===== src/rtl/sample_feeder.sv =====
// sample_feeder: circular sample FIFO that feeds the DFT operation manager.
//
// Ports:
//   clk, rst        clock and asynchronous active-high reset
//   inSample        signed input sample, qualified by the inValid strobe
//   sampleReady     at least one sample is buffered
//   newSample       oldest buffered sample; consumed by the writeSample pop strobe
//   clearOverflow   clears overflow and droppedCount
//   count           number of buffered samples
//   overflow        sticky drop flag
//   droppedCount    saturating count of dropped samples
module sample_feeder #(
    parameter int N     = 16,
    parameter int DEPTH = 8
) (
    input  logic                       clk,
    input  logic                       rst,
    input  logic signed [N-1:0]        inSample,
    input  logic                       inValid,
    output logic                       sampleReady,
    output logic signed [N-1:0]        newSample,
    input  logic                       writeSample,
    input  logic                       clearOverflow,
    output logic [$clog2(DEPTH):0]     count,
    output logic                       overflow,
    output logic [7:0]                 droppedCount
);

    localparam int AW = $clog2(DEPTH);
    localparam int CW = AW + 1;
    localparam logic [CW-1:0] FULL_CNT = CW'(DEPTH);

    typedef enum logic [1:0] {
        ST_EMPTY,
        ST_PARTIAL,
        ST_FULL
    } fill_state_t;

    logic signed [N-1:0] mem [DEPTH];

    logic [AW-1:0] wr_ptr_q, wr_ptr_d;
    logic [AW-1:0] rd_ptr_q, rd_ptr_d;
    logic [CW-1:0] count_q, count_d;
    logic          overflow_q, overflow_d;
    logic [7:0]    dropped_q, dropped_d;
    fill_state_t   state_q, state_d;

    logic push;
    logic pop;
    logic drop;

    // A pop while empty is ignored; a push into a full buffer is
    // only allowed when a pop frees the head slot in the same cycle.
    assign pop  = writeSample && (state_q != ST_EMPTY);
    assign push = inValid && ((state_q != ST_FULL) || pop);
    assign drop = inValid && !push;

    always_comb begin
        wr_ptr_d = wr_ptr_q;
        rd_ptr_d = rd_ptr_q;
        count_d  = count_q;

        if (push) begin
            wr_ptr_d = wr_ptr_q + AW'(1);
        end
        if (pop) begin
            rd_ptr_d = rd_ptr_q + AW'(1);
        end

        unique case ({push, pop})
            2'b10:   count_d = count_q + CW'(1);
            2'b01:   count_d = count_q - CW'(1);
            default: count_d = count_q;
        endcase
    end

    always_comb begin
        state_d = ST_PARTIAL;
        if (count_d == '0) begin
            state_d = ST_EMPTY;
        end else if (count_d == FULL_CNT) begin
            state_d = ST_FULL;
        end
    end

    // A drop in the same cycle as a clear wins, restarting the count at 1.
    always_comb begin
        overflow_d = overflow_q;
        dropped_d  = dropped_q;
        if (drop) begin
            overflow_d = 1'b1;
            if (clearOverflow) begin
                dropped_d = 8'd1;
            end else if (dropped_q != 8'hFF) begin
                dropped_d = dropped_q + 8'd1;
            end
        end else if (clearOverflow) begin
            overflow_d = 1'b0;
            dropped_d  = 8'd0;
        end
    end

    always_ff @(posedge clk or posedge rst) begin
        if (rst) begin
            wr_ptr_q   <= '0;
            rd_ptr_q   <= '0;
            count_q    <= '0;
            overflow_q <= 1'b0;
            dropped_q  <= 8'd0;
            state_q    <= ST_EMPTY;
        end else begin
            wr_ptr_q   <= wr_ptr_d;
            rd_ptr_q   <= rd_ptr_d;
            count_q    <= count_d;
            overflow_q <= overflow_d;
            dropped_q  <= dropped_d;
            state_q    <= state_d;
        end
    end

    // Sample storage is intentionally not reset.
    always_ff @(posedge clk) begin
        if (push) begin
            mem[wr_ptr_q] <= inSample;
        end
    end

    assign newSample    = mem[rd_ptr_q];
    assign sampleReady  = (state_q != ST_EMPTY);
    assign count        = count_q;
    assign overflow     = overflow_q;
    assign droppedCount = dropped_q;

endmodule


===== config.mk =====
export PLATFORM = ihp-sg13g2
export DESIGN_NAME = sample_feeder
export DESIGN_NICKNAME = d
export VERILOG_FILES = /design/src/rtl/sample_feeder.sv
export SDC_FILE = /design/constraint.sdc
export NUM_CORES = 1
export LEC_CHECK = 0
export ABC_CLOCK_PERIOD_IN_PS = 2900
export BUFFER_PORTS_ARGS = -buffer_cell sg13g2_buf_4
export CAP_MARGIN = 20
export CORE_UTILIZATION = 64
export DETAILED_ROUTE_END_ITERATION = 10
export PLACE_DENSITY_LB_ADDON = 0.1
export SKIP_LAST_GASP = 1
export SYNTH_ARGS = -nofsm -noshare
export SYNTH_HDL_FRONTEND = slang
export SYNTH_SLANG_ARGS = --single-unit

===== constraint.sdc =====
create_clock -name clk -period 2.9 [get_ports clk]
set_input_delay 0.725 -clock clk [delete_from_list [all_inputs] [get_ports clk]]
set_output_delay 0.725 -clock clk [all_outputs]
set_load 0.005 [all_outputs]

==> run_results.csv, run 1 <==
group,metric,value,unit
routing,dr.pass1.iters,5,
synth,synthMuxAreaShare,0.301,
cts,cts-root-buf,"buf_8",
timing,fin_setup_tns,0,ps
grt,grt_use_metal3,0.145,
cts,cts_tree,"done",
synth,synth_top_area_cell,"dfrbpq_1",
synth,synth_commonest_cells,"149 x dfrbpq_1, 140 x mux2_1, 32 x mux4_1",
final_layout,area_growth,21.6,%
timing,fin_crit,2350,ps
grt,gr-usage-metal4,0.00145,
synth,synth_comb_area_leader,"multiplexers",
synth,syn_inst,477,
place,port_buffers,50,
job,maxCapViolCount,0,
die,die_x,177,um
routing,routedWlPerCell,30.3,um
routing,ant_nets,0,
timing,skew,14.0,ps
cts,htreeDepth,5,
timing,hold_violations,0,
grt,overflow,0,
place,place_congestion,0.488,
worst_setup_path,path_class,"reg2out",
timing,max_freq,426,MHz
die,ios,51,
outcome,violations,"fanout limit",
final_layout,final_nets,709,
power_and_ir_drop,p_leak,396,nW
power_and_ir_drop,ir_worst_vdd,3.94,mV
die,dieArea,31300,um^2
cts,hold_buffers,0,
timing,relSlewSlack,0.858,
final_layout,fin_cells,697,
synth,syn_area_per_cell,27.0,um^2
grt,grt-busiest-layer,"Metal2",
synth,synthSimpleGateAreaFrac,0.0488,
synth,synth-main-ff-cell,"dfrbpq_1",
die,rows,37,
die,start_util,0.652,
grt,grtUsagemetal2,0.240,
routing,route.detailed.drc,0,
timing,tightest_slew,357,ps
cts,cts-buffers-inserted,49,
worst_setup_path,end_kind,"primary output",
cts,clockBufferDepth,3,
cts,post_cts_resized,0,
routing,drtIter0Drc,199,
grt,grt_pass1_wl,33.2,mm
die,core_area,19700,um^2
worst_setup_path,crit_arrival,1620,ps
cts,cts_setup_buffers,0,
synth,synth_compound_area_frac,0.0121,
synth,yosys.area.top_type_share,0.567,
routing,wirelength,21.1,mm
synth,netlist_area,12900,um^2
cts,clk_pin_slew,30,ps
timing,drv_fanout,1,
cts,cts_sinks,149,
die,tapCellCount,0,
final_layout,nFillCells,681,
final_layout,drive_gt1_frac,0.162,
grt,grt_pass1_vias,4656,
synth,postSynthRegisterBits,149,
final_layout,diodes,0,
worst_hold_path,hold_class,"reg2reg",
worst_setup_path,cp_data_required_time,2170,ps
synth,ys_seq_area_frac,0.567,
place,place_inst,637,
routing,vias,4200,
die,fp.dieH,177,um
grt,antenna_found_initial,0,
power_and_ir_drop,powerDensity,594,nW/um^2
synth,synth_cell_types,33,
grt,grt_usage,0.0943,
grt,grt_start_max_net_pins,17,
worst_setup_path,critPathMaxFanout,8,
synth,synth_xor_area_frac,0.0135,
synth,synth_warnings,1,
final_layout,final_util,0.793,
timing,min_period_over_period,0.809,
timing,setup_viol,0,
synth,yosysMostFrequentCell,"dfrbpq_1",
worst_setup_path,startpoint_type,"register",
timing,drv_slew,0,
cts,clk_latency,370,ps
timing,rsz0062_at_grt,"false",
synth,synth_area_leaders,"dfrbpq_1 57%, mux2_1 20%, mux4_1 9.5%",
timing,hold_slack,299,ps
place,hpwl,14.8,mm
outcome,status,"finished, violations left",
routing,viasPerCell,6.03,
==> layout by cell type (no fill, tap or decap), types with 5 or more instances in the layout <==
cell type,netlist,final
buf_8,10,33
mux2_1,140,140
tiehi,1,128
inv_1,5,16
xnor2_1,10,10
nor2_1,9,9
buf_16,2,16
and2_1,5,5
mux4_1,32,32
o21ai_1,7,7
buf_4,5,51
and3_1,5,5
buf_1,16,34
nand3_1,5,5
dfrbpq_1,149,149
nand2_1,5,5
a21oi_1,7,7
nor2b_1,6,6
mux2_2,6,6
nor3_1,8,8
==> stage by stage <==
stage	power, mW	worst slack (ps)	instance area [um^2]
2_1_floorplan	6.20	1240	13800
3_3_place_gp	6.84	803	14100
3_5_place_dp	6.94	809	14100
4_1_cts	9.34	564	15700
5_1_grt	9.67	421	15700
6_report	9.29	555	15700
==> flip-flops by register name, summed over array words and instances (netlist names) <==
name          count
count             4
droppedCount      8
mem             128
overflow          1
rd_ptr_q          3
state_q           2
wr_ptr_q          3
==> power by group <==
| part | internal [mW] | switching [mW] |
|---|---|---|
| clock | 1.65 | 0.729 |
| combinational | 1.60 | 0.783 |
| sequential | 4.11 | 0.424 |
==> path summary, 6_finish.rpt <==
path / start / slack (ps) / depth (start not counted) / endpoint
worst min register to register: droppedCount[6] / 300 / 2 / droppedCount[6]
max in group asynchronous: rst / 1900 / 3 / droppedCount[3]
worst max-delay path: rd_ptr_q[1] / 550 / 5 / newSample[10]
min in group asynchronous: rst / 700 / 2 / droppedCount[6]
worst max register to register: state_q[0] / 1220 / 6 / mem[0][11]
worst min-delay path: droppedCount[6] / 300 / 2 / droppedCount[6]
==> routing by layer <==
metal | up-vias | part of all wire | routed length [um]
Metal1 | 2181 | - | -
Metal2 | 1954 | 0.55 | 11600
Metal3 | 65 | 0.43 | 9100
Metal4 | 0 | 0.021 | 434
Metal5 | - | 0 | 0
==> critical path, stage by stage (launching register included) <==
cell and delay (ps):
dfrbpq_1 330, buf_1 270, buf_1 250, mux4_1 180
mux2_1 130, buf_4 80
==> kinds of logic after synthesis <==
kind of cell | Yosys count
multiplexers | 178
flip-flops | 149
AND/OR/NAND/NOR | 63
buffers and inverters | 58
AO/OA/AOI/OAI | 16
XOR/XNOR | 12
other | 1
==> final cells by class <==
cell class | instances | area [um^2] | share of cell area
clock buffer | 49 | 1500 | 0.0961
clock inverter | 11 | 59.9 | 0.00383
inverter | 5 | 27.2 | 0.00174
multi-input combinational | 269 | 4840 | 0.309
sequential | 149 | 7300 | 0.466
tie | 128 | 929 | 0.0593
timing repair buffer | 86 | 996 | 0.0636
No activity file was read; power rests on OpenSTA's default activity.
==> inputs of run 2 (changes only) <==
--- a/config.mk
+++ b/config.mk
@@ -5,10 +5,10 @@
 export SDC_FILE = /design/constraint.sdc
 export NUM_CORES = 1
 export LEC_CHECK = 0
-export ABC_CLOCK_PERIOD_IN_PS = 2900
+export ABC_CLOCK_PERIOD_IN_PS = 1920
 export BUFFER_PORTS_ARGS = -buffer_cell sg13g2_buf_4
 export CAP_MARGIN = 20
-export CORE_UTILIZATION = 64
+export CORE_UTILIZATION = 54
 export DETAILED_ROUTE_END_ITERATION = 10
 export PLACE_DENSITY_LB_ADDON = 0.1
 export SKIP_LAST_GASP = 1
==> constraint.sdc (replaced) <==
create_clock -name clk -period 1.92 [get_ports clk]
set_input_delay 0.48 -clock clk [delete_from_list [all_inputs] [get_ports clk]]
set_output_delay 0.48 -clock clk [all_outputs]
set_load 0.005 [all_outputs]
==> run_results.csv, run 2 (synthesis gave the netlist of run 1 again) <==
group,metric,value,unit
place,port_buffers,50,
cts,cts-root-buf,"buf_8",
worst_setup_path,rrSetupSlack,360,ps
final_layout,final_util,0.675,
timing,min_period_over_period,0.947,
timing,max_freq,550,MHz
routing,drtIter0Drc,204,
routing,ant_nets,0,
grt,grt_pass1_vias,4560,
die,fp.dieH,189,um
timing,setup_viol,0,
routing,route.detailed.drc,0,
timing,skew,5.44,ps
final_layout,final_nets,715,
cts,htreeDepth,5,
worst_setup_path,cp-startpoint,"rd_ptr_q[0]",
timing,relSlewSlack,0.802,
routing,wirelength,19.8,mm
die,rows,40,
cts,cts_tree,"done",
final_layout,drive_gt1_frac,0.175,
die,die_x,189,um
grt,grt_usage,0.0769,
grt,antenna_found_initial,0,
routing,routedWlPerCell,28.2,um
final_layout,nFillCells,995,
final_layout,largest_reg_flops,128,
power_and_ir_drop,p_leak,604,nW
power_and_ir_drop,powerDensity,886,nW/um^2
timing,drv_fanout,1,
die,core_area,23300,um^2
worst_setup_path,crit_arrival,1340,ps
final_layout,diodes,0,
place,placed_area,14100,um^2
final_layout,most-common-layout-cells,"147 x dfrbpq_1, 140 x mux2_1, 128 x tiehi",
routing,viasPerCell,5.85,
timing,tightest_slew,496,ps
worst_setup_path,path_class,"reg2out",
final_layout,top_register,"mem",
timing,fin_setup_tns,0,ps
timing,rsz0062_at_grt,"false",
routing,vias,4113,
outcome,violations,"fanout limit",
grt,grt_start_max_net_pins,17,
final_layout,final_common_cell,"dfrbpq_1",
place,place_congestion,0.482,
cts,clk_pin_slew,20,ps
cts,cts-buffers-inserted,49,
grt,overflow,0,
die,dieArea,35900,um^2
die,ios,51,
final_layout,area_growth,22.2,%
worst_setup_path,critPathMaxFanout,7,
cts,cts_sinks,149,
grt,grt_pass1_wl,31.3,mm
worst_setup_path,cp_data_required_time,1440,ps
worst_hold_path,hold_class,"in2reg",
worst_hold_path,min_from,"clearOverflow",
timing,fin_crit,1820,ps
worst_setup_path,reg2reg_from,"state_q[0]",
timing,hold_slack,262,ps
worst_setup_path,end_kind,"primary output",
cts,clockBufferDepth,3,
cts,clk_latency,370,ps
final_layout,design_area,15700,um^2
job,maxCapViolCount,0,
die,tapCellCount,0,
die,start_util,0.552,
routing,dr.pass1.iters,4,
timing,hold_violations,0,
outcome,status,"finished, violations left",
worst_setup_path,startpoint_type,"register",
power_and_ir_drop,ir_worst_vdd,7.44,mV
timing,drv_slew,0,
place,hpwl,14.1,mm
-- run 2: cell types whose count changed in the layout (fill, tap and decap cells not counted) --
cell	change
buf_4	+2
dfrbpq_2	+2
dfrbpq_1	-2
buf_2	+6
buf_1	-2
-- run 2: cell type report --
class | instances | area (um^2) | share of cell area
sequential | 149 | 7300 | 0.464
multi-input combinational | 269 | 4840 | 0.308
clock buffer | 49 | 1500 | 0.0957
timing repair buffer | 92 | 1070 | 0.0677
tie | 128 | 929 | 0.0591
clock inverter | 11 | 59.9 | 0.00381
inverter | 5 | 27.2 | 0.00173
-- run 2: where the power goes --
group          switching [mW]  internal [mW]  total [mW]
Combinational            1.16           2.44        3.60
Clock                    1.06           2.48        3.55
Sequential              0.575           6.21        6.79
-- run 2: worst paths after layout --
check / end / depth (start not counted)
setup / recovery: newSample[4] / 4
hold reg to reg: count[3] / 1
max in group asynchronous: rd_ptr_q[0] / 3
hold / removal: droppedCount[2] / 2
setup reg to reg: mem[0][5] / 5
min in group asynchronous: droppedCount[3] / 2
-- run 2: per-layer routing --
layer | global-route usage | wire [um] | up-vias
Metal1 | - | - | 2192
Metal2 | 0.193 | 10800 | 1888
Metal3 | 0.122 | 8880 | 33
Metal4 | 0 | 192 | 0
Metal5 | 0 | 0 | -
-- run 2: worst max-delay path, cell delays in order, from the launching register on --
cell,delay (ps)
dfrbpq_2,260
buf_2,220
mux4_1,280
mux2_1,130
buf_4,80
-- run 2: through the flow --
stage / total power, mW / setup slack [ps] / instances
floorplan: 9.36 / 505 / 604
global placement: 10.4 / 116 / 643
detailed placement: 10.4 / 145 / 643
CTS: 14.0 / 7.20 / 703
global route: 14.5 / 10.5 / 703
finish: 13.9 / 101 / 703
-- run 2: timing repair --
item | 4_1_cts | 5_1_grt
setup buffers | 0 | 0
cloned | 0 | 0
resized for setup | 3 | 1
hold buffers | 0 | 0
endpoints found under the setup margin | 14 | 8
==> inputs of run 3 (changes only) <==
--- a/config.mk
+++ b/config.mk
@@ -5,11 +5,13 @@
 export SDC_FILE = /design/constraint.sdc
 export NUM_CORES = 1
 export LEC_CHECK = 0
+export ABC_AREA = 1
 export ABC_CLOCK_PERIOD_IN_PS = 1920
-export BUFFER_PORTS_ARGS = -buffer_cell sg13g2_buf_4
+export BUFFER_PORTS_ARGS = -buffer_cell sg13g2_buf_2
 export CAP_MARGIN = 20
 export CORE_UTILIZATION = 54
 export DETAILED_ROUTE_END_ITERATION = 10
+export GPL_TIMING_DRIVEN = 1
 export PLACE_DENSITY_LB_ADDON = 0.1
 export SKIP_LAST_GASP = 1
 export SYNTH_ARGS = -nofsm -noshare
==> run_results.csv, run 3 <==
group,metric,value,unit
synth,yosys.area.top_type_share,0.580,
worst_setup_path,crit_end,"newSample[3]",
synth,ys_seq_area_frac,0.580,
routing,drtIter0Drc,306,
final_layout,most-common-layout-cells,"150 x nand2_1, 148 x o21ai_1, 147 x dfrbpq_1",
worst_setup_path,r2r-end,"mem[3][8]",
outcome,violations,"fanout limit",
cts,cts-buffers-inserted,49,
grt,overflow,0,
routing,route.detailed.drc,0,
timing,fin_crit,1820,ps
cts,htreeDepth,5,
grt,grt_pass1_wl,38.0,mm
place,hpwl,17.6,mm
synth,netlist_area,12600,um^2
final_layout,area_growth,24.6,%
final_layout,final_nets,1011,
synth,syn_inst,736,
worst_setup_path,cp-startpoint,"rd_ptr_q[1]",
place,place_congestion,0.514,
synth,synth_commonest_cells,"151 x nand2_1, 149 x dfrbpq_1, 148 x o21ai_1",
routing,wirelength,23.8,mm
cts,clockBufferDepth,3,
timing,hold_slack,288,ps
die,ios,51,
final_layout,top_register,"mem",
routing,routedWlPerCell,23.8,um
worst_setup_path,end_kind,"primary output",
synth,synth_cell_types,33,
timing,max_freq,549,MHz
final_layout,fin_cells,999,
die,start_util,0.547,
power_and_ir_drop,powerDensity,836,nW/um^2
synth,synth_area_leaders,"dfrbpq_1 58%, o21ai_1 11%, nand2_1 8.7%",
final_layout,final_common_cell,"nand2_1",
die,rows,40,
worst_setup_path,reg2reg_from,"state_q[1]",
timing,tightest_slew,409,ps
job,maxCapViolCount,0,
timing,drv_slew,0,
synth,syn_area_per_cell,17.1,um^2
grt,grt_pass1_vias,5899,
power_and_ir_drop,ir_worst_vdd,16.7,mV
place,placed_area,14000,um^2
timing,setup_viol,0,
final_layout,diodes,0,
die,core_area,23000,um^2
routing,vias,5806,
synth,postSynthRegisterBits,149,
outcome,status,"finished, violations left",
final_layout,design_area,15700,um^2
timing,relSlewSlack,0.837,
synth,synth_warnings,1,
die,die_x,188,um
die,dieArea,35200,um^2
cts,cts_sinks,149,
worst_setup_path,rrSetupSlack,540,ps
timing,skew,6.51,ps
cts,cts_tree,"done",
cts,clk_latency,370,ps
final_layout,drive_gt1_frac,0.165,
die,tapCellCount,0,
worst_setup_path,startpoint_type,"register",
grt,grt_start_max_net_pins,17,
worst_setup_path,cp_data_required_time,1440,ps
place,port_buffers,50,
die,fp.dieH,188,um
synth,synth_top_area_cell,"dfrbpq_1",
synth,synth-main-ff-cell,"dfrbpq_1",
cts,cts-root-buf,"buf_8",
grt,antenna_found_initial,0,
worst_setup_path,path_class,"reg2out",
cts,hold_buffers,0,
worst_hold_path,hold_class,"reg2reg",
timing,min_period_over_period,0.948,
routing,dr.pass1.iters,5,
power_and_ir_drop,p_leak,563,nW
worst_setup_path,crit_arrival,1340,ps
synth,yosysMostFrequentCell,"nand2_1",
final_layout,largest_reg_flops,128,
place,place_inst,935,
routing,viasPerCell,5.81,
timing,rsz0062_at_grt,"true",
timing,hold_violations,0,
worst_setup_path,rr_worst_depth,8,
cts,clk_pin_slew,30,ps
worst_setup_path,critPathMaxFanout,6,
routing,ant_nets,0,
grt,grt_usage,0.0920,
timing,drv_fanout,1,
worst_hold_path,min_path_cells,2,
run 3: worst min-delay path by stage:
stage | slack [ps] | from | to
5_1_grt | 300 | clearOverflow | droppedCount[1]
6_report | 290 | mem[0][2] | mem[0][2]
4_1_cts | 290 | mem[0][10] | mem[0][10]
3_3_place_gp | 280 | mem[0][12] | mem[0][12]
3_5_place_dp | 280 | mem[0][10] | mem[0][10]
2_1_floorplan | 270 | mem[7][6] | mem[7][6]
run 3: cell families after synthesis:
family                    synth area share
muxes                               0.0144
buffers and inverters               0.0679
AOI/OAI and AO/OA                    0.173
DFF                                  0.580
other                             0.000576
and+or+nand+nor                      0.155
xor gates and xnor gates           0.00922
run 3: final cells by class:
class / instances / area (um^2)
Tie cell: 128 / 929
Fill cell: 1103 / 7310
Multi-Input combinational cell: 476 / 4440
Clock buffer: 49 / 1500
Sequential cell: 149 / 7300
Inverter: 62 / 354
Timing Repair Buffer: 124 / 1110
Clock inverter: 11 / 59.9
run 3: critical path, stage by stage, from the launching register on:
cell	delay, ps
dfrbpq_2	220
inv_2	60
nor2_2	140
buf_2	130
buf_1	100
a221oi_1	100
a22oi_1	120
buf_2	100
run 3: timing repair:
action,CTS,global route
pin swaps,2,4
gates resized for setup,9,19
setup buffers,1,3
setup endpoints to repair,16,16
gates cloned,0,0
run 3: through the flow:
step                      setup slack [ps]  power [mW]  utilization  TNS, ps
after floorplan                        614        8.35            -        0
after global placement                 237        9.30        0.609        0
after detailed placement               202        9.44        0.609        0
after CTS                            -6.92        13.1        0.679    -8.59
after global routing                 -25.7        13.8        0.682    -49.9
final                                 99.3        13.1        0.682        0
run 3: per-layer routing:
layer,global-route usage,vias up,wire [um]
Metal1,-,2985,-
Metal5,0,-,42
Metal3,0.143,122,10300
Metal2,0.235,2695,12700
Metal4,0,4,786
run 3: where the power goes:
part | internal [mW] | total (mW) | switching [mW]
sequential | 6.00 | 6.49 | 0.483
combinational | 1.32 | 3.06 | 1.73
clock | 2.48 | 3.58 | 1.09
total | 9.81 | 13.1 | 3.31
